**src/rtl/vga_pkg.sv**
```systemverilog
// Shared timing constants, pipeline sideband type and pixel colour expansion
// for the VGA scan-out path (default geometry: 640x480@60, 25 MHz pixel clock).
// No ports; imported by vga_timing and vga_controller.
package vga_pkg;

  // Default 640x480@60 geometry, horizontal in pixel clocks, vertical in lines
  localparam int DEF_H_VISIBLE = 640;
  localparam int DEF_H_FRONT   = 16;
  localparam int DEF_H_SYNC    = 96;
  localparam int DEF_H_BACK    = 48;
  localparam int DEF_V_VISIBLE = 480;
  localparam int DEF_V_FRONT   = 10;
  localparam int DEF_V_SYNC    = 2;
  localparam int DEF_V_BACK    = 33;

  localparam int DEF_H_TOTAL = DEF_H_VISIBLE + DEF_H_FRONT + DEF_H_SYNC + DEF_H_BACK;  // 800
  localparam int DEF_V_TOTAL = DEF_V_VISIBLE + DEF_V_FRONT + DEF_V_SYNC + DEF_V_BACK;  // 525

  localparam int DEF_PIXEL_DEPTH = 8;

  // Per-pixel sideband decoded at S0 and carried alongside the colour data.
  // Sync bits are positive-true here; pin polarity is applied at the output.
  typedef struct packed {
    logic active;
    logic hsync;
    logic vsync;
  } vga_ctl_t;

  typedef struct packed {
    logic [3:0] r;
    logic [3:0] g;
    logic [3:0] b;
  } rgb444_t;

  // RGB332 -> RGB444: replicate the MSBs into the missing low bits so that
  // full-scale inputs map to full-scale outputs (7 -> F, 3 -> F).
  function automatic rgb444_t rgb332_to_rgb444(input logic [7:0] p);
    rgb444_t c;
    c.r = {p[7:5], p[7]};
    c.g = {p[4:2], p[4]};
    c.b = {p[1:0], p[1:0]};
    return c;
  endfunction

endpackage

```
**src/rtl/vga_timing.sv**
```systemverilog
// Horizontal/vertical scan counters plus S0 decode of active, sync, frame start and vblank.
// Latency: decode is combinational from the counter registers (S0). Free-running, no backpressure.
// Ports: i_pxclk/i_rst clock and async active-high reset; o_h_cnt/o_v_cnt raw counters;
//        o_ctl active+sync sideband; o_frame_start one-cycle pulse at (0,0); o_vblank for v >= visible.
module vga_timing
  import vga_pkg::*;
#(
  parameter int H_VISIBLE = DEF_H_VISIBLE,
  parameter int H_FRONT   = DEF_H_FRONT,
  parameter int H_SYNC    = DEF_H_SYNC,
  parameter int H_BACK    = DEF_H_BACK,
  parameter int V_VISIBLE = DEF_V_VISIBLE,
  parameter int V_FRONT   = DEF_V_FRONT,
  parameter int V_SYNC    = DEF_V_SYNC,
  parameter int V_BACK    = DEF_V_BACK,
  localparam int H_TOTAL  = H_VISIBLE + H_FRONT + H_SYNC + H_BACK,
  localparam int V_TOTAL  = V_VISIBLE + V_FRONT + V_SYNC + V_BACK,
  localparam int H_W      = $clog2(H_TOTAL),
  localparam int V_W      = $clog2(V_TOTAL)
) (
  input  logic           i_pxclk,
  input  logic           i_rst,
  output logic [H_W-1:0] o_h_cnt,
  output logic [V_W-1:0] o_v_cnt,
  output vga_ctl_t       o_ctl,
  output logic           o_frame_start,
  output logic           o_vblank
);

  localparam logic [H_W-1:0] H_LAST     = H_W'(H_TOTAL - 1);
  localparam logic [H_W-1:0] H_ACT_END  = H_W'(H_VISIBLE);
  localparam logic [H_W-1:0] HS_START   = H_W'(H_VISIBLE + H_FRONT);
  localparam logic [H_W-1:0] HS_END     = H_W'(H_VISIBLE + H_FRONT + H_SYNC);
  localparam logic [V_W-1:0] V_LAST     = V_W'(V_TOTAL - 1);
  localparam logic [V_W-1:0] V_ACT_END  = V_W'(V_VISIBLE);
  localparam logic [V_W-1:0] VS_START   = V_W'(V_VISIBLE + V_FRONT);
  localparam logic [V_W-1:0] VS_END     = V_W'(V_VISIBLE + V_FRONT + V_SYNC);

  logic [H_W-1:0] r_h_cnt;
  logic [V_W-1:0] r_v_cnt;

  always_ff @(posedge i_pxclk or posedge i_rst) begin
    if (i_rst) begin
      r_h_cnt <= '0;
      r_v_cnt <= '0;
    end else if (r_h_cnt == H_LAST) begin
      r_h_cnt <= '0;
      r_v_cnt <= (r_v_cnt == V_LAST) ? '0 : r_v_cnt + 1'b1;
    end else begin
      r_h_cnt <= r_h_cnt + 1'b1;
    end
  end

  always_comb begin
    o_ctl        = '0;
    o_ctl.active = (r_h_cnt < H_ACT_END) && (r_v_cnt < V_ACT_END);
    o_ctl.hsync  = (r_h_cnt >= HS_START) && (r_h_cnt < HS_END);
    o_ctl.vsync  = (r_v_cnt >= VS_START) && (r_v_cnt < VS_END);
  end

  // Counters already sit at (0,0) while reset is held; mask the pulse so it
  // only appears once the scan is actually running.
  assign o_frame_start = ~i_rst && (r_h_cnt == '0) && (r_v_cnt == '0);
  assign o_vblank      = (r_v_cnt >= V_ACT_END);

  assign o_h_cnt = r_h_cnt;
  assign o_v_cnt = r_v_cnt;

endmodule

```
**src/rtl/vga_controller.sv**
```systemverilog
// VGA scan-out: walks the frame buffer pixel port and drives RGB444 + sync pins.
// Latency: pins lag the S0 counters by 2 cycles (1 RAM read + 1 output register). No backpressure.
// Ports: pxclk/rst pixel clock and async active-high reset; px_addr/px_data frame buffer read port
//        (data one cycle after address); vga_r/g/b/hs/vs board pins; frame_start/vblank S0 status.
module vga_controller
  import vga_pkg::*;
#(
  parameter int H_VISIBLE       = DEF_H_VISIBLE,
  parameter int H_FRONT         = DEF_H_FRONT,
  parameter int H_SYNC          = DEF_H_SYNC,
  parameter int H_BACK          = DEF_H_BACK,
  parameter int V_VISIBLE       = DEF_V_VISIBLE,
  parameter int V_FRONT         = DEF_V_FRONT,
  parameter int V_SYNC          = DEF_V_SYNC,
  parameter int V_BACK          = DEF_V_BACK,
  parameter int PIXEL_DEPTH     = DEF_PIXEL_DEPTH,
  parameter int SYNC_ACTIVE_LOW = 1,
  localparam int PIXEL_ADDR_WIDTH = $clog2(H_VISIBLE * V_VISIBLE)
) (
  input  logic                        pxclk,
  input  logic                        rst,
  output logic [PIXEL_ADDR_WIDTH-1:0] px_addr,
  input  logic [PIXEL_DEPTH-1:0]      px_data,
  output logic [3:0]                  vga_r,
  output logic [3:0]                  vga_g,
  output logic [3:0]                  vga_b,
  output logic                        vga_hs,
  output logic                        vga_vs,
  output logic                        frame_start,
  output logic                        vblank
);

  localparam int H_TOTAL = H_VISIBLE + H_FRONT + H_SYNC + H_BACK;
  localparam int V_TOTAL = V_VISIBLE + V_FRONT + V_SYNC + V_BACK;
  localparam int H_W     = $clog2(H_TOTAL);
  localparam int V_W     = $clog2(V_TOTAL);

  localparam logic [H_W-1:0] H_LAST      = H_W'(H_TOTAL - 1);
  localparam logic [H_W-1:0] H_LAST_PIX  = H_W'(H_VISIBLE - 1);
  localparam logic [V_W-1:0] V_LAST      = V_W'(V_TOTAL - 1);
  localparam logic [V_W-1:0] V_LAST_LINE = V_W'(V_VISIBLE - 1);

  localparam logic SYNC_IDLE = (SYNC_ACTIVE_LOW != 0);

  logic [H_W-1:0] w_h_cnt;
  logic [V_W-1:0] w_v_cnt;
  vga_ctl_t       w_ctl;
  logic           w_frame_end;
  logic           w_next_line_active;
  logic           w_addr_adv;
  rgb444_t        w_pix;

  logic [PIXEL_ADDR_WIDTH-1:0] r_px_addr;
  vga_ctl_t                    r_d1;
  rgb444_t                     r_rgb;
  logic                        r_hs;
  logic                        r_vs;

  vga_timing #(
    .H_VISIBLE (H_VISIBLE),
    .H_FRONT   (H_FRONT),
    .H_SYNC    (H_SYNC),
    .H_BACK    (H_BACK),
    .V_VISIBLE (V_VISIBLE),
    .V_FRONT   (V_FRONT),
    .V_SYNC    (V_SYNC),
    .V_BACK    (V_BACK)
  ) u_timing (
    .i_pxclk       (pxclk),
    .i_rst         (rst),
    .o_h_cnt       (w_h_cnt),
    .o_v_cnt       (w_v_cnt),
    .o_ctl         (w_ctl),
    .o_frame_start (frame_start),
    .o_vblank      (vblank)
  );

  // S0 address counter. It always holds the address of the current pixel, or
  // of the last pixel shown while blanking, so the step into the next line is
  // taken on the final cycle of the preceding line rather than at end of line.
  assign w_frame_end        = (w_h_cnt == H_LAST) && (w_v_cnt == V_LAST);
  assign w_next_line_active = (w_h_cnt == H_LAST) && (w_v_cnt < V_LAST_LINE);
  assign w_addr_adv         = (w_ctl.active && (w_h_cnt != H_LAST_PIX)) || w_next_line_active;

  always_ff @(posedge pxclk or posedge rst) begin
    if (rst) begin
      r_px_addr <= '0;
    end else if (w_frame_end) begin
      r_px_addr <= '0;
    end else if (w_addr_adv) begin
      r_px_addr <= r_px_addr + 1'b1;
    end
  end

  assign px_addr = r_px_addr;

  // S1: sideband waits here while the RAM turns px_addr into px_data.
  always_ff @(posedge pxclk or posedge rst) begin
    if (rst) begin
      r_d1 <= '0;
    end else begin
      r_d1 <= w_ctl;
    end
  end

  // S2: output registers. Colour is blanked from the delayed active bit so
  // whatever the RAM returns outside the visible window never reaches the pins.
  assign w_pix = rgb332_to_rgb444(px_data);

  always_ff @(posedge pxclk or posedge rst) begin
    if (rst) begin
      r_rgb <= '0;
      r_hs  <= SYNC_IDLE;
      r_vs  <= SYNC_IDLE;
    end else begin
      r_rgb <= r_d1.active ? w_pix : '0;
      r_hs  <= r_d1.hsync ? ~SYNC_IDLE : SYNC_IDLE;
      r_vs  <= r_d1.vsync ? ~SYNC_IDLE : SYNC_IDLE;
    end
  end

  assign vga_r  = r_rgb.r;
  assign vga_g  = r_rgb.g;
  assign vga_b  = r_rgb.b;
  assign vga_hs = r_hs;
  assign vga_vs = r_vs;

endmodule

```
**config.mk**
```make
export PLATFORM = asap7
export DESIGN_NAME = vga_controller
export DESIGN_NICKNAME = d
export VERILOG_FILES = /design/src/rtl/vga_pkg.sv /design/src/rtl/vga_timing.sv /design/src/rtl/vga_controller.sv
export SDC_FILE = /design/constraint.sdc
export NUM_CORES = 1
export LEC_CHECK = 0
export BUFFER_PORTS_ARGS = -buffer_cell BUFx2_ASAP7_75t_R
export CAP_MARGIN = 20
export CELL_PAD_IN_SITES_DETAIL_PLACEMENT = 1
export CELL_PAD_IN_SITES_GLOBAL_PLACEMENT = 1
export CORE_MARGIN = 2
export CORE_UTILIZATION = 48
export CORNER = BC
export CTS_BUF_LIST = BUFx2_ASAP7_75t_R
export CTS_CLUSTER_SIZE = 30
export DETAILED_ROUTE_END_ITERATION = 10
export HOLD_SLACK_MARGIN = 10.0
export PLACE_DENSITY_LB_ADDON = 0.1
export SLEW_MARGIN = 20
export SYNTH_ARGS = -nofsm -noshare
export SYNTH_HDL_FRONTEND = slang
export SYNTH_HIERARCHICAL = 1
export SYNTH_MINIMUM_KEEP_SIZE = 0
export SYNTH_SLANG_ARGS = --single-unit
```
**constraint.sdc**
```tcl
# times in ps, capacitances in fF
create_clock -name pxclk -period 340 [get_ports pxclk]
set_clock_uncertainty 20 [all_clocks]
set_input_delay 34 -clock pxclk [delete_from_list [all_inputs] [get_ports pxclk]]
set_output_delay 34 -clock pxclk [all_outputs]
set_load 2 [all_outputs]
```
**asap7_excerpts/config.mk**
```make
# From asap7/config.mk (excerpt)
# The design's config.mk overrides what is set with ?=.
export DONT_USE_CELLS          = *x1p*_ASAP7* *xp*_ASAP7*
export DONT_USE_CELLS          += SDF* ICG*
export PLACE_DENSITY ?= 0.60
export MIN_ROUTING_LAYER       ?= M2
export MIN_CLK_ROUTING_LAYER   ?= M4
export MAX_ROUTING_LAYER       ?= M7
```
**asap7_excerpts/tech.lef**
```lef
# From asap7/lef/asap7_tech_1x_201209.lef (excerpt)
LAYER M1
  TYPE ROUTING ;
  DIRECTION VERTICAL ;
  PITCH 0.036 ;
  WIDTH 0.018 ;
END M1
LAYER M2
  TYPE ROUTING ;
  DIRECTION HORIZONTAL ;
  WIDTH 0.018 ;
  PITCH 0.045 0.036 ;
END M2
LAYER M3
  TYPE ROUTING ;
  DIRECTION VERTICAL ;
  PITCH 0.036 ;
  WIDTH 0.018 ;
END M3
LAYER M4
  TYPE ROUTING ;
  DIRECTION HORIZONTAL ;
  PITCH 0.048 ;
  WIDTH 0.024 ;
END M4
LAYER M5
  TYPE ROUTING ;
  DIRECTION VERTICAL ;
  PITCH 0.048 ;
  WIDTH 0.024 ;
END M5
LAYER M6
  TYPE ROUTING ;
  DIRECTION HORIZONTAL ;
  PITCH 0.064 ;
  WIDTH 0.032 ;
END M6
LAYER M7
  TYPE ROUTING ;
  DIRECTION VERTICAL ;
  PITCH 0.064 ;
  WIDTH 0.032 ;
  TYPE ROUTING ;
  DIRECTION VERTICAL ;
END M7
# From asap7/lef/asap7sc7p5t_28_R_1x_220121a.lef (excerpt)
SITE asap7sc7p5t
  CLASS CORE ;
  SIZE 0.054 BY 0.270 ;
END asap7sc7p5t
```
**asap7_excerpts/setRC.tcl**
```tcl
# From asap7/setRC.tcl (excerpt)
# Resistance in kohm and capacitance in fF, per um of wire. Final timing uses extracted values instead.
set_layer_rc -layer M2 -resistance 4.62311E-02 -capacitance 1.84542E-01
set_layer_rc -layer M3 -resistance 3.63251E-02 -capacitance 1.53955E-01
set_layer_rc -layer M4 -resistance 2.03083E-02 -capacitance 1.89434E-01
set_layer_rc -layer M5 -resistance 1.93005E-02 -capacitance 1.71593E-01
set_layer_rc -layer M6 -resistance 1.18619E-02 -capacitance 1.76146E-01
set_layer_rc -layer M7 -resistance 1.25311E-02 -capacitance 1.47030E-01
set_wire_rc -signal -resistance 3.23151E-02 -capacitance 1.73323E-01
set_wire_rc -clock -resistance 5.13971E-02 -capacitance 1.44549E-01
```
**asap7_excerpts/cells.lib**
```liberty
/* An excerpt, not the whole library; the values are those that the flow read. Cells: for some kinds
   of gate, the type with the most total area after synthesis of run 1. Some cells of the worst
   setup path after synthesis of run 1 are included. Some of that path's arcs have their delay
   table, with only the index points near the path's slews and loads. Where several tables fit an
   arc's edges, the slowest sets its delay; tables that set no delay on this path are left out. All
   files have the units and conditions of the first. Other cells, attributes and tables are omitted.
   */
/* asap7/lib/NLDM/asap7sc7p5t_INVBUF_RVT_FF_nldm_220122.lib.gz */
library (asap7sc7p5t_INVBUF_RVT_FF_nldm_211120) {
  delay_model : table_lookup;
  capacitive_load_unit (1,ff);
  leakage_power_unit : "1pW";
  time_unit : "1ps";
  voltage_unit : "1V";
  input_threshold_pct_fall : 50;
  input_threshold_pct_rise : 50;
  nom_temperature : 0;
  nom_voltage : 0.77;
  output_threshold_pct_fall : 50;
  output_threshold_pct_rise : 50;
  slew_lower_threshold_pct_fall : 10;
  slew_lower_threshold_pct_rise : 10;
  slew_upper_threshold_pct_fall : 90;
  slew_upper_threshold_pct_rise : 90;
  operating_conditions (PVT_0P77V_0C) {
    process : 1;
    temperature : 0;
    voltage : 0.77;
  }
  cell (INVx1_ASAP7_75t_R) {
    area : 0.04374;
    leakage_power () {
      value : 32.6162;
    }
    pin (Y) {
      direction : output;
      function : "!A";
    }
    pin (A) {
      direction : input;
      capacitance : 0.683716;
    }
  }
}
/* asap7/lib/NLDM/asap7sc7p5t_OA_RVT_FF_nldm_211120.lib.gz */
library (asap7sc7p5t_OA_RVT_FF_nldm_211120) {
  lu_table_template (delay_template_7x7_x1) {
    variable_1 : input_net_transition;
    variable_2 : total_output_net_capacitance;
  }
  cell (OA211x2_ASAP7_75t_R) {
    area : 0.11664;
    pin (Y) {
      direction : output;
      function : "(A1 * B * C) + (A2 * B * C)";
      timing () {
        related_pin : "B";
        timing_sense : positive_unate;
        timing_type : combinational;
        when : "(A1 * !A2 * C)";
        cell_rise (delay_template_7x7_x1) {
          index_1 ("5, 10, 20");
          index_2 ("1.44, 2.88");
          values ( \
            "19.9853, 22.859", \
            "21.0047, 23.8775", \
            "23.1398, 26.0131" \
          );
        }
      }
    }
    pin (A1) {
      direction : input;
      capacitance : 0.541166;
    }
    pin (A2) {
      direction : input;
      capacitance : 0.570419;
    }
    pin (B) {
      direction : input;
      capacitance : 0.437017;
    }
    pin (C) {
      direction : input;
      capacitance : 0.447261;
    }
  }
  cell (OAI21x1_ASAP7_75t_R) {
    area : 0.11664;
    pin (Y) {
      direction : output;
      function : "(!A1 * !A2) + (!B)";
      timing () {
        related_pin : "A2";
        timing_sense : negative_unate;
        timing_type : combinational;
        cell_rise (delay_template_7x7_x1) {
          index_1 ("10, 20");
          index_2 ("0.72, 1.44, 2.88");
          values ( \
            "8.79694, 10.7015, 14.4116", \
            "10.6223, 12.7978, 16.8088" \
          );
        }
      }
    }
    pin (A1) {
      direction : input;
      capacitance : 1.23921;
    }
    pin (A2) {
      direction : input;
      capacitance : 1.07892;
    }
    pin (B) {
      direction : input;
      capacitance : 1.37889;
    }
  }
}
/* asap7/lib/NLDM/asap7sc7p5t_SIMPLE_RVT_FF_nldm_211120.lib.gz */
library (asap7sc7p5t_SIMPLE_RVT_FF_nldm_250407) {
  lu_table_template (delay_template_7x7) {
    variable_1 : input_net_transition;
    variable_2 : total_output_net_capacitance;
  }
  cell (OR3x2_ASAP7_75t_R) {
    area : 0.10206;
    pin (Y) {
      direction : output;
      function : "(A) + (B) + (C)";
      timing () {
        related_pin : "B";
        timing_sense : positive_unate;
        timing_type : combinational;
        cell_fall (delay_template_7x7) {
          index_1 ("20, 40, 80");
          index_2 ("1.44, 2.88, 5.76");
          values ( \
            "27.2098, 30.1221, 34.8466", \
            "31.377, 34.3458, 39.1263", \
            "37.87, 40.9262, 45.8467" \
          );
        }
      }
    }
    pin (A) {
      direction : input;
      capacitance : 0.654571;
    }
    pin (B) {
      direction : input;
      capacitance : 0.613134;
    }
    pin (C) {
      direction : input;
      capacitance : 0.643408;
    }
  }
  cell (OR5x1_ASAP7_75t_R) {
    area : 0.11664;
    pin (Y) {
      direction : output;
      function : "(A) + (B) + (C) + (D) + (E)";
      timing () {
        related_pin : "D";
        timing_sense : positive_unate;
        timing_type : combinational;
        cell_fall (delay_template_7x7) {
          index_1 ("20, 40");
          index_2 ("0.72, 1.44, 2.88");
          values ( \
            "33.6021, 36.7786, 41.9195", \
            "36.3921, 39.5975, 44.7668" \
          );
        }
      }
      timing () {
        related_pin : "E";
        timing_sense : positive_unate;
        timing_type : combinational;
        cell_fall (delay_template_7x7) {
          index_1 ("10, 20, 40");
          index_2 ("0.72, 1.44, 2.88, 5.76");
          values ( \
            "32.3439, 35.5111, 40.6736, 49.1681", \
            "33.7983, 36.968, 42.1233, 50.6051", \
            "36.176, 39.3605, 44.5211, 53.0345" \
          );
        }
      }
    }
    pin (A) {
      direction : input;
      capacitance : 0.56734;
    }
    pin (B) {
      direction : input;
      capacitance : 0.522478;
    }
    pin (C) {
      direction : input;
      capacitance : 0.520474;
    }
    pin (D) {
      direction : input;
      capacitance : 0.52088;
    }
    pin (E) {
      direction : input;
      capacitance : 0.561649;
    }
  }
  cell (XNOR2x2_ASAP7_75t_R) {
    area : 0.16038;
    cell_leakage_power : 154.365;
    leakage_power () {
      value : 154.365;
    }
    pin (Y) {
      direction : output;
      function : "(A * B) + (!A * !B)";
    }
    pin (A) {
      direction : input;
      capacitance : 1.08224;
    }
    pin (B) {
      direction : input;
      capacitance : 1.01434;
    }
  }
}
/* asap7/lib/NLDM/asap7sc7p5t_SEQ_RVT_FF_nldm_220123.lib */
library (asap7sc7p5t_SEQ_RVT_FF_nldm_220123) {
  lu_table_template (delay_template_7x7) {
    variable_1 : input_net_transition;
    variable_2 : total_output_net_capacitance;
  }
  cell (DFFASRHQNx1_ASAP7_75t_R) {
    area : 0.37908;
    leakage_power () {
      value : 190.671;
    }
    pin (QN) {
      direction : output;
      function : "IQN";
      timing () {
        related_pin : "CLK";
        timing_sense : non_unate;
        timing_type : rising_edge;
        cell_fall (delay_template_7x7) {
          index_1 ("5, 10");
          index_2 ("1.44, 2.88, 5.76");
          values ( \
            "40.4407, 46.7566, 56.3899", \
            "41.9779, 48.2945, 57.9249" \
          );
        }
      }
    }
    pin (CLK) {
      direction : input;
      capacitance : 0.503152;
    }
    pin (D) {
      direction : input;
      capacitance : 0.623429;
    }
    pin (RESETN) {
      direction : input;
      capacitance : 0.802909;
    }
    pin (SETN) {
      direction : input;
      capacitance : 1.16446;
    }
    ff (IQN,IQNN) {
      clear : "!SETN";
      clocked_on : "CLK";
      next_state : "!D";
      preset : "!RESETN";
    }
  }
}
```
# Cells and area after synthesis of run 1, for the excerpt's cell types
# synth_cell_usage
cell	count	total_area_um2
DFFASRHQNx1	52	19.712
INVx1	59	2.581
XNOR2x2	12	1.925
OAI21x1	11	1.283
OR5x1	9	1.050
OA211x2	7	0.816
OR3x2	1	0.102
other types (27)	143	13.851
all cells	294	41.320

# Cell delays on the worst setup path before layout of run 1
# OpenSTA, ideal clock, no wires.
# synth_launch
kind	register -> register
launch_clk_at_ps	0.0
# synth_path_arcs
cell	arc	edges	in_slew_ps	load_fF	cell_delay_ps	out_arrival_ps
DFFASRHQNx1	CLK->QN	rise->fall	0.0	3.67	47.9	47.9
OR5x1	D->Y	fall->fall	30.6	2.35	41.5	89.4
OR5x1	E->Y	fall->fall	20.0	2.91	42.2	131.6
OR3x2	B->Y	fall->fall	22.9	4.59	33.5	165.1
OR5x1	E->Y	fall->fall	18.3	1.65	37.5	202.6
OAI21x1	A2->Y	fall->rise	16.6	0.44	9.2	211.8
OA211x2	B->Y	rise->rise	15.1	0.62	20.5	232.3
# synth_capture
arrival_time_ps	232.3
t_required_ps	305.2
path_slack_ps	73.0

==> results by group, run 1 <==
Power
  • Static Leakage: 26.4 nW
  • PD cells: 5440 nW/um2
  • Max rail drop VDD: 0.00151 V

Routing
  • Vias per Instance: 6.21
  • Number of iterations in the first detailed-routing pass: 4
  • DRC violations left: 0
  • Via total after detailed routing: 2979
  • Final routed wirelength across all metal layers: 852 um
  • Wire per inst: 1.78 um
  • Number of DRC markers after the initial detailed-route iteration: 60
  • ANT nets after route: 0

Min path
  • Hold Crit Depth: 5
  • Hold Path End: vga_g[1]
  • Class of the tightest hold or removal check: in -> reg
  • Hold wc startpoint: px_data[2]

Place
  • PortBufs: 44
  • Hpwl dp: 632 um
  • Final RePlAce weighted congestion: 0.543
  • Number of cells in the design after placement: 443

STA
  • Final-report setup violation count: 0
  • Final Hold Violating Endpoints: 0
  • Maximum clock frequency: 3540 MHz
  • Slew of the pin with the lowest slew margin: 131 ps
  • Clock period minus worst slack: 283 ps
  • Summed negative setup slack over all endpoints: 0 ps
  • Setup repair after global routing missed its margin: no
  • Max transition margin: 59.1%
  • Final count of pins violating max slew: 0
  • Final worst path period share: 83.1%

Logic synthesis
  • Xor and xnor fraction of the mapped netlist area: 5.05%
  • Asr flop ratio synth: 100%
  • Post-synthesis instance area: 41.3 um2
  • Total number of yosys warnings: 33
  • Synthesis-stage register bit count: 52
  • Compound-cell area share of the yosys netlist: 11.8%
  • Most frequently used cell type in the post-synthesis netlist: INVx1_ASAP7_75t_R
  • Number of distinct standard cells referenced by the synthesized netlist: 34
  • Area share of the largest cell type after synthesis: 47.7%
  • Post-synthesis adder-cell area fraction: 0%
  • Simple-gate share of the synthesized area: 26.3%
  • Number of standard cells after synthesis: 294
  • Dominant register cell in the synthesized netlist: DFFASRHQNx1_ASAP7_75t_R
  • Cell types with the largest area share after synthesis: DFFASRHQNx1_ASAP7_75t_R 48%, INVx1_ASAP7_75t_R 6.2%, XNOR2x2_ASAP7_75t_R 4.7%
  • Combinational family with the most area after synthesis: simple AND/OR/NAND/NOR gates
  • Sequential fraction of the synthesis area: 47.7%
  • Syn Area/Cell: 0.141 um2
  • List of most frequent post-synthesis cells: 59 x INVx1_ASAP7_75t_R, 52 x DFFASRHQNx1_ASAP7_75t_R, 18 x AND2x2_ASAP7_75t_R, 14 x OR3x1_ASAP7_75t_R
  • Cell accounting for the most synthesized area: DFFASRHQNx1_ASAP7_75t_R

Clocking
  • Root Buffer: BUFx2_ASAP7_75t_R
  • Count of hold buffers inserted by post-cts repair: 28
  • Sinks on Clock Net: 52
  • Total number of H-tree levels: 2
  • Number of setup buffers added after CTS: 0
  • Clock edge transition at the registers on the reported setup and hold paths: 31 ps
  • Clock buffer depth: 2
  • Clock network latency to the later pin of the worst-skew pair: 42 ps
  • CTS tree: built
  • Number of buffers inserted during clock tree synthesis: 5
  • Total of cells resized after clock tree synthesis: 0

Critical path
  • Critical path required time: 349 ps
  • Worst reg2reg setup slack: 57 ps
  • Endpoint class of the critical path: register
  • Startpoint class of the critical path: register
  • Worst setup path class: reg -> reg
  • Critical R2R Capture: px_addr[16]
  • Crit path max fanout: 6
  • Arrival time of the worst setup path: 292 ps
  • Reg2Reg Depth: 6
  • Origin of the critical flop-to-flop path: px_addr[3]

Global route
  • First-pass GRT wire length: 1410 um
  • Remaining global-route overflow: 0
  • Global-route usage over all layers: 5.95%
  • Pin count of the biggest net entering global routing: 22
  • Vias in the first global route: 2944

Floorplan
  • Floorplan die height: 13.3 um
  • CORE AREA: 81.8 um2
  • DIE WIDTH: 13.3 um
  • Rows: 33
  • Starting density of the core: 50.5%
  • Die ar.: 176 um2
  • Count of boundary I/O pins: 45

Finish
  • Diode insertion count for antenna repair: 0
  • Utilization after layout: 61.6%
  • Relative area change from synthesis to final layout: 21.9%
  • Share of cells above drive strength 1: 34.5%
  • Final Non-Filler Cells: 480
  • Number of nets in the layout: 423

Run
  • Max-cap check violation count: 0

Outcome
  • Status: completed
## how the worst max path moves through the flow
stage                           from          end  slack (ps)  cells after the start
after floorplan           px_addr[3]  px_addr[16]          73                      6
after global placement    px_addr[3]  px_addr[16]          67                      6
after detailed placement  px_addr[3]  px_addr[16]          64                      6
after CTS                 px_addr[3]  px_addr[16]          59                      6
after global routing      px_addr[3]  px_addr[16]          51                      6
final                     px_addr[3]  px_addr[16]          57                      6
## final cells by class
type | instances | area, um2
Clock buffer | 7 | 0.510
Inverter | 59 | 2.58
Tap cell | 66 | 1.92
Timing Repair Buffer | 75 | 5.50
Multi-Input combinational cell | 168 | 17.8
Clock inverter | 1 | 0.0583
Sequential cell | 52 | 19.7
Fill cell | 648 | 31.4
Tie cell | 52 | 2.27
## where the power goes
group          total [mW]  switching, mW  internal (mW)
registers           0.148       0.000588          0.147
logic              0.0281         0.0163         0.0118
clock network      0.0982         0.0695         0.0286
## stage by stage
stage	power, mW	hold slack, ps	worst slack [ps]	instance area [um2]
after floorplan	0.167	5.54	73.0	43.5
final	0.274	16.4	57.3	50.4
after global placement	0.173	5.79	67.0	47.7
after detailed placement	0.174	6.26	63.5	47.7
after global routing	0.286	13.7	50.7	50.4
after CTS	0.276	10.1	58.5	50.3
## worst max-delay path: stages, from the launching register on
cell                     delay (ps)
DFFASRHQNx1_ASAP7_75t_R          57
OR5x1_ASAP7_75t_R                42
OR5x1_ASAP7_75t_R                45
OR3x2_ASAP7_75t_R                36
OR5x1_ASAP7_75t_R                39
OAI21x1_ASAP7_75t_R              10
OA211x2_ASAP7_75t_R              22
## routing by layer
metal	wire [um]	part of all wire (%)	up-vias	track usage, %
M3	473	56	136	13.9
M4	53	6.2	40	1.60
M5	27	3.2	2	1.52
M1	-	-	1155	-
M7	0	0	-	0
M2	297	35	1646	11.6
M6	0	0	0	0
## kinds of logic (layout without fill, tap and decap cells)
logic type / count (synthesis) / count (layout)
compound gates: 44 / 44
buf+inv: 72 / 142
xor+xnor: 13 / 13
other cells: 2 / 52
flops: 52 / 52
simple gates: 111 / 111
## flip-flops by register name, indices dropped and copies added (netlist names)
name	flops
px_addr	19
u_timing/o_h_cnt	10
u_timing/o_v_cnt	10
r_d1	3
vga_g	3
vga_r	3
vga_b	2
vga_hs	1
vga_vs	1
## cells in the final DEF, fill, tap and decap left out, types with 4 or more instances in the layout
cell type	n
BUFx2_ASAP7_75t_R	80
INVx1_ASAP7_75t_R	59
DFFASRHQNx1_ASAP7_75t_R	52
TIEHIx1_ASAP7_75t_R	52
AND2x2_ASAP7_75t_R	18
OR3x1_ASAP7_75t_R	14
AND3x1_ASAP7_75t_R	12
XNOR2x2_ASAP7_75t_R	12
AND4x1_ASAP7_75t_R	11
NAND2x1_ASAP7_75t_R	11
OAI21x1_ASAP7_75t_R	11
NOR2x1_ASAP7_75t_R	10
AO21x1_ASAP7_75t_R	10
OR5x1_ASAP7_75t_R	9
OA21x2_ASAP7_75t_R	8
OA211x2_ASAP7_75t_R	7
OR4x1_ASAP7_75t_R	6
OR2x2_ASAP7_75t_R	5
AOI21x1_ASAP7_75t_R	4
(Power assumes the default switching activity.)
==> run 2, diff against run 1 <==
--- a/config.mk
+++ b/config.mk
@@ -10,7 +10,7 @@
 export CELL_PAD_IN_SITES_DETAIL_PLACEMENT = 1
 export CELL_PAD_IN_SITES_GLOBAL_PLACEMENT = 1
 export CORE_MARGIN = 2
-export CORE_UTILIZATION = 48
+export CORE_UTILIZATION = 43
 export CORNER = BC
 export CTS_BUF_LIST = BUFx2_ASAP7_75t_R
 export CTS_CLUSTER_SIZE = 30
==> constraint.sdc (replaced) <==
# times in ps, capacitances in fF
create_clock -name pxclk -period 244 [get_ports pxclk]
set_clock_uncertainty 20 [all_clocks]
set_input_delay 24.4 -clock pxclk [delete_from_list [all_inputs] [get_ports pxclk]]
set_output_delay 24.4 -clock pxclk [all_outputs]
set_load 2 [all_outputs]
==> run 2 against run 1 <==
  * The flow now finishes with violations (setup timing)
  * Non-clock buffer count increased by 73
  * Clock-buffer cell count is 2 lower
  * Total power up 47%
  * First-iteration DRC count rose by 13%
  * Global-route usage rose by 0.40 points
  * Critical endpoint unchanged
==> results by group, run 2 (same netlist as run 1, synthesis figures left out) <==
Outcome
  • Status: complete, but fails checks (was completed)
  • Violations in the final reports: setup timing

Power
  • Combinational share of power: 10.6% (was 10.2%)
  • Static Leakage: 37.0 nW (was 26.4 nW)
  • Max rail drop VDD: 0.00279 V (was 0.00151 V)
  • Sequential cell fraction of total power: 51.2% (was 53.9%)
  • Net switching component of the power: 0.140 mW (was 0.0864 mW)
  • PD cells: 7020 nW/um2 (was 5440 nW/um2)
  • Clock network fraction of design power: 38.2% (was 35.8%)
  • Sw frac: 34.9% (was 31.5%)
  • Internal power: 0.262 mW (was 0.188 mW)

Floorplan
  • Floorplan die height: 13.8 um (was 13.3 um)
  • Rows: 35 (was 33)
  • Die ar.: 190 um2 (was 176 um2)
  • CORE AREA: 91.9 um2 (was 81.8 um2)
  • Count of boundary I/O pins: 45 (unchanged)
  • DIE WIDTH: 13.8 um (was 13.3 um)
  • Starting density of the core: 45.0% (was 50.5%)

Finish
  • Utilization after layout: 62.5% (was 61.6%)
  • Relative area change from synthesis to final layout: 38.9% (was 21.9%)
  • Most frequent standard cell in the layout excluding fill and tap cells: BUFx2_ASAP7_75t_R (unchanged)
  • Number of nets in the layout: 497 (was 423)
  • Diode insertion count for antenna repair: 0 (unchanged)
  • Final non-filler cell area: 57.4 um2 (was 50.4 um2)
  • Top library cells by usage in the layout, fill and taps aside: 87 x BUFx2_ASAP7_75t_R, 60 x BUFx3_ASAP7_75t_R, 59 x INVx1_ASAP7_75t_R (was 80 x BUFx2_ASAP7_75t_R, 59 x INVx1_ASAP7_75t_R, 52 x DFFASRHQNx1_ASAP7_75t_R, 52 x TIEHIx1_ASAP7_75t_R, 18 x AND2x2_ASAP7_75t_R)
  • Max FFs per register: 19 (unchanged)
  • Share of cells above drive strength 1: 44.5% (was 34.5%)

Clocking
  • Clock network latency to the later pin of the worst-skew pair: 45 ps (was 42 ps)
  • Clock edge transition at the registers on the reported setup and hold paths: 39 ps (was 31 ps)
  • Sinks on Clock Net: 52 (unchanged)
  • Clock buffer depth: 2 (unchanged)
  • Root Buffer: BUFx2_ASAP7_75t_R (unchanged)
  • CTS tree: built (unchanged)
  • Total number of H-tree levels: 2 (unchanged)
  • Number of buffers inserted during clock tree synthesis: 5 (unchanged)

Global route
  • M4 layer usage reported by global route: 1.53% (was 1.60%)
  • GRT M3 Usage: 15.0% (was 13.9%)
  • Pin count of the biggest net entering global routing: 24 (was 22)
  • Global-route usage over all layers: 6.35% (was 5.95%)
  • M2 demand-to-capacity share in global routing: 12.6% (was 11.6%)
  • Vias in the first global route: 3190 (was 2944)
  • Remaining global-route overflow: 0 (unchanged)
  • Busiest metal layer after global routing: M3 (unchanged)
  • First-pass GRT wire length: 1610 um (was 1410 um)

STA
  • Max transition margin: 83.7% (was 59.1%)
  • Final-report setup violation count: 15 (was 0)
  • Maximum clock frequency: 3960 MHz (was 3540 MHz)
  • Slew of the pin with the lowest slew margin: 52.1 ps (was 131 ps)
  • Final Hold Violating Endpoints: 0 (unchanged)
  • Fin worst setup slack: -8.26 ps (was 57.3 ps)
  • Final worst path period share: 103% (was 83.1%)
  • Hold Worst Slack: 11.2 ps (was 16.4 ps)
  • Final count of pins violating max slew: 0 (unchanged)
  • Setup repair after global routing missed its margin: yes (was no)
  • Clock period minus worst slack: 252 ps (was 283 ps)

Routing
  • Via total after detailed routing: 3399 (was 2979)
  • Vias per Instance: 6.09 (was 6.21)
  • Number of DRC markers after the initial detailed-route iteration: 68 (was 60)
  • Wire per inst: 1.91 um (was 1.78 um)
  • ANT nets after route: 0 (unchanged)
  • Number of iterations in the first detailed-routing pass: 4 (unchanged)
  • DRC violations left: 0 (unchanged)
  • Final routed wirelength across all metal layers: 1070 um (was 852 um)

Place
  • PortBufs: 44 (unchanged)
  • Placement Cell Area: 51.6 um2 (was 47.7 um2)
  • Final RePlAce weighted congestion: 0.547 (was 0.543)
  • Hpwl dp: 705 um (was 632 um)

Critical path
  • Critical Path Source: px_addr[0] (was px_addr[3])
  • Origin of the critical flop-to-flop path: px_addr[0] (was px_addr[3])
  • Endpoint class of the critical path: register (unchanged)
  • Arrival time of the worst setup path: 265 ps (was 292 ps)
  • Critical path required time: 256 ps (was 349 ps)
  • Delay of the slowest critical-path stage: 50 ps (was 57 ps)
  • Most Frequent Cell on Critical Path: OR5x1_ASAP7_75t_R (unchanged)
  • Worst setup path class: reg -> reg (unchanged)
  • Startpoint class of the critical path: register (unchanged)
  • Crit path max fanout: 5 (was 6)
  • Master of the slowest instance on the critical path: DFFASRHQNx1_ASAP7_75t_R (unchanged)
  • Crit-path cells: OR5x1, OR5x1, OR3x2, OR5x1, OAI21x1, OA211x2 (unchanged)

Min path
  • Class of the tightest hold or removal check: in -> async (was in -> reg)

Run
  • Max-cap check violation count: 0 (unchanged)
==> run 2: changes by cell type in the layout (fill, tap and decap cells not counted), moves of 2 or more <==
cell                before  now
BUFx3_ASAP7_75t_R        2   60
BUFx2_ASAP7_75t_R       80   87
BUFx6f_ASAP7_75t_R       0    6
INVx4_ASAP7_75t_R        0    2
==> run 2: worst paths after layout <==
| path | cells after the start | endpoint | slack, ps |
|---|---|---|---|
| max | 6 | px_addr[16] | -8 |
| min | 6 | vga_b[2] | 11 |
| max reg2reg | 6 | px_addr[16] | -8 |
| min reg2reg | 1 | vga_vs | 17 |
| max in group asynchronous | 6 | vga_vs | 161 |
| min in group pxclk | 6 | vga_r[2] | 14 |
==> run 2: through the flow <==
step | cells | TNS (ps) | power [mW] | worst slack [ps]
after floorplan | 344 | -84.2 | 0.233 | -12.1
after global placement | 488 | -8.24 | 0.242 | -3.10
after detailed placement | 488 | -23.9 | 0.242 | -5.09
after CTS | 541 | -65.1 | 0.404 | -8.81
after global routing | 558 | -157 | 0.414 | -11.5
final | 558 | -58.4 | 0.403 | -8.26
==> run 2: metal layers <==
layer	routed length (um)	vias to the layer above	share of wire [%]
M1	-	1306	-
M2	362	1883	34
M3	602	174	57
M4	72	36	6.8
M5	27	0	2.5
M6	0	0	0
M7	0	-	0
==> run 2: worst max-delay path, delay by kind of cell, from the launching register on <==
| family | cells | cell delay, ps |
|---|---|---|
| AND/OR/NAND/NOR | 4 | 138 |
| flip-flops | 1 | 50 |
| AO/OA/AOI/OAI | 2 | 31 |
==> run 2: power by group through the flow <==
stage                     Combinational [mW]  Sequential, mW  Clock, mW
after global placement                0.0291           0.212          0
after global routing                  0.0456           0.206      0.162
after floorplan                       0.0201           0.212          0
final                                 0.0426           0.206      0.154
after detailed placement              0.0294           0.212          0
after CTS                             0.0418           0.206      0.156
==> run 2: what timing repair did <==
action,4_1_cts,5_1_grt
endpoints found under the hold margin,48,0
gates cloned,1,1
pin swaps,18,28
hold buffers,38,0
gates resized for setup,4,4
setup endpoints to repair,20,22
setup buffers,6,16
==> run 2: final cells by class <==
class | instances | area (um2)
Timing Repair Buffer | 148 | 12.1
Inverter | 59 | 2.58
Clock buffer | 5 | 0.365
Tap cell | 70 | 2.04
Multi-Input combinational cell | 169 | 18.0
Clock inverter | 3 | 0.277
Sequential cell | 52 | 19.7
Fill cell | 748 | 34.5
Tie cell | 52 | 2.27
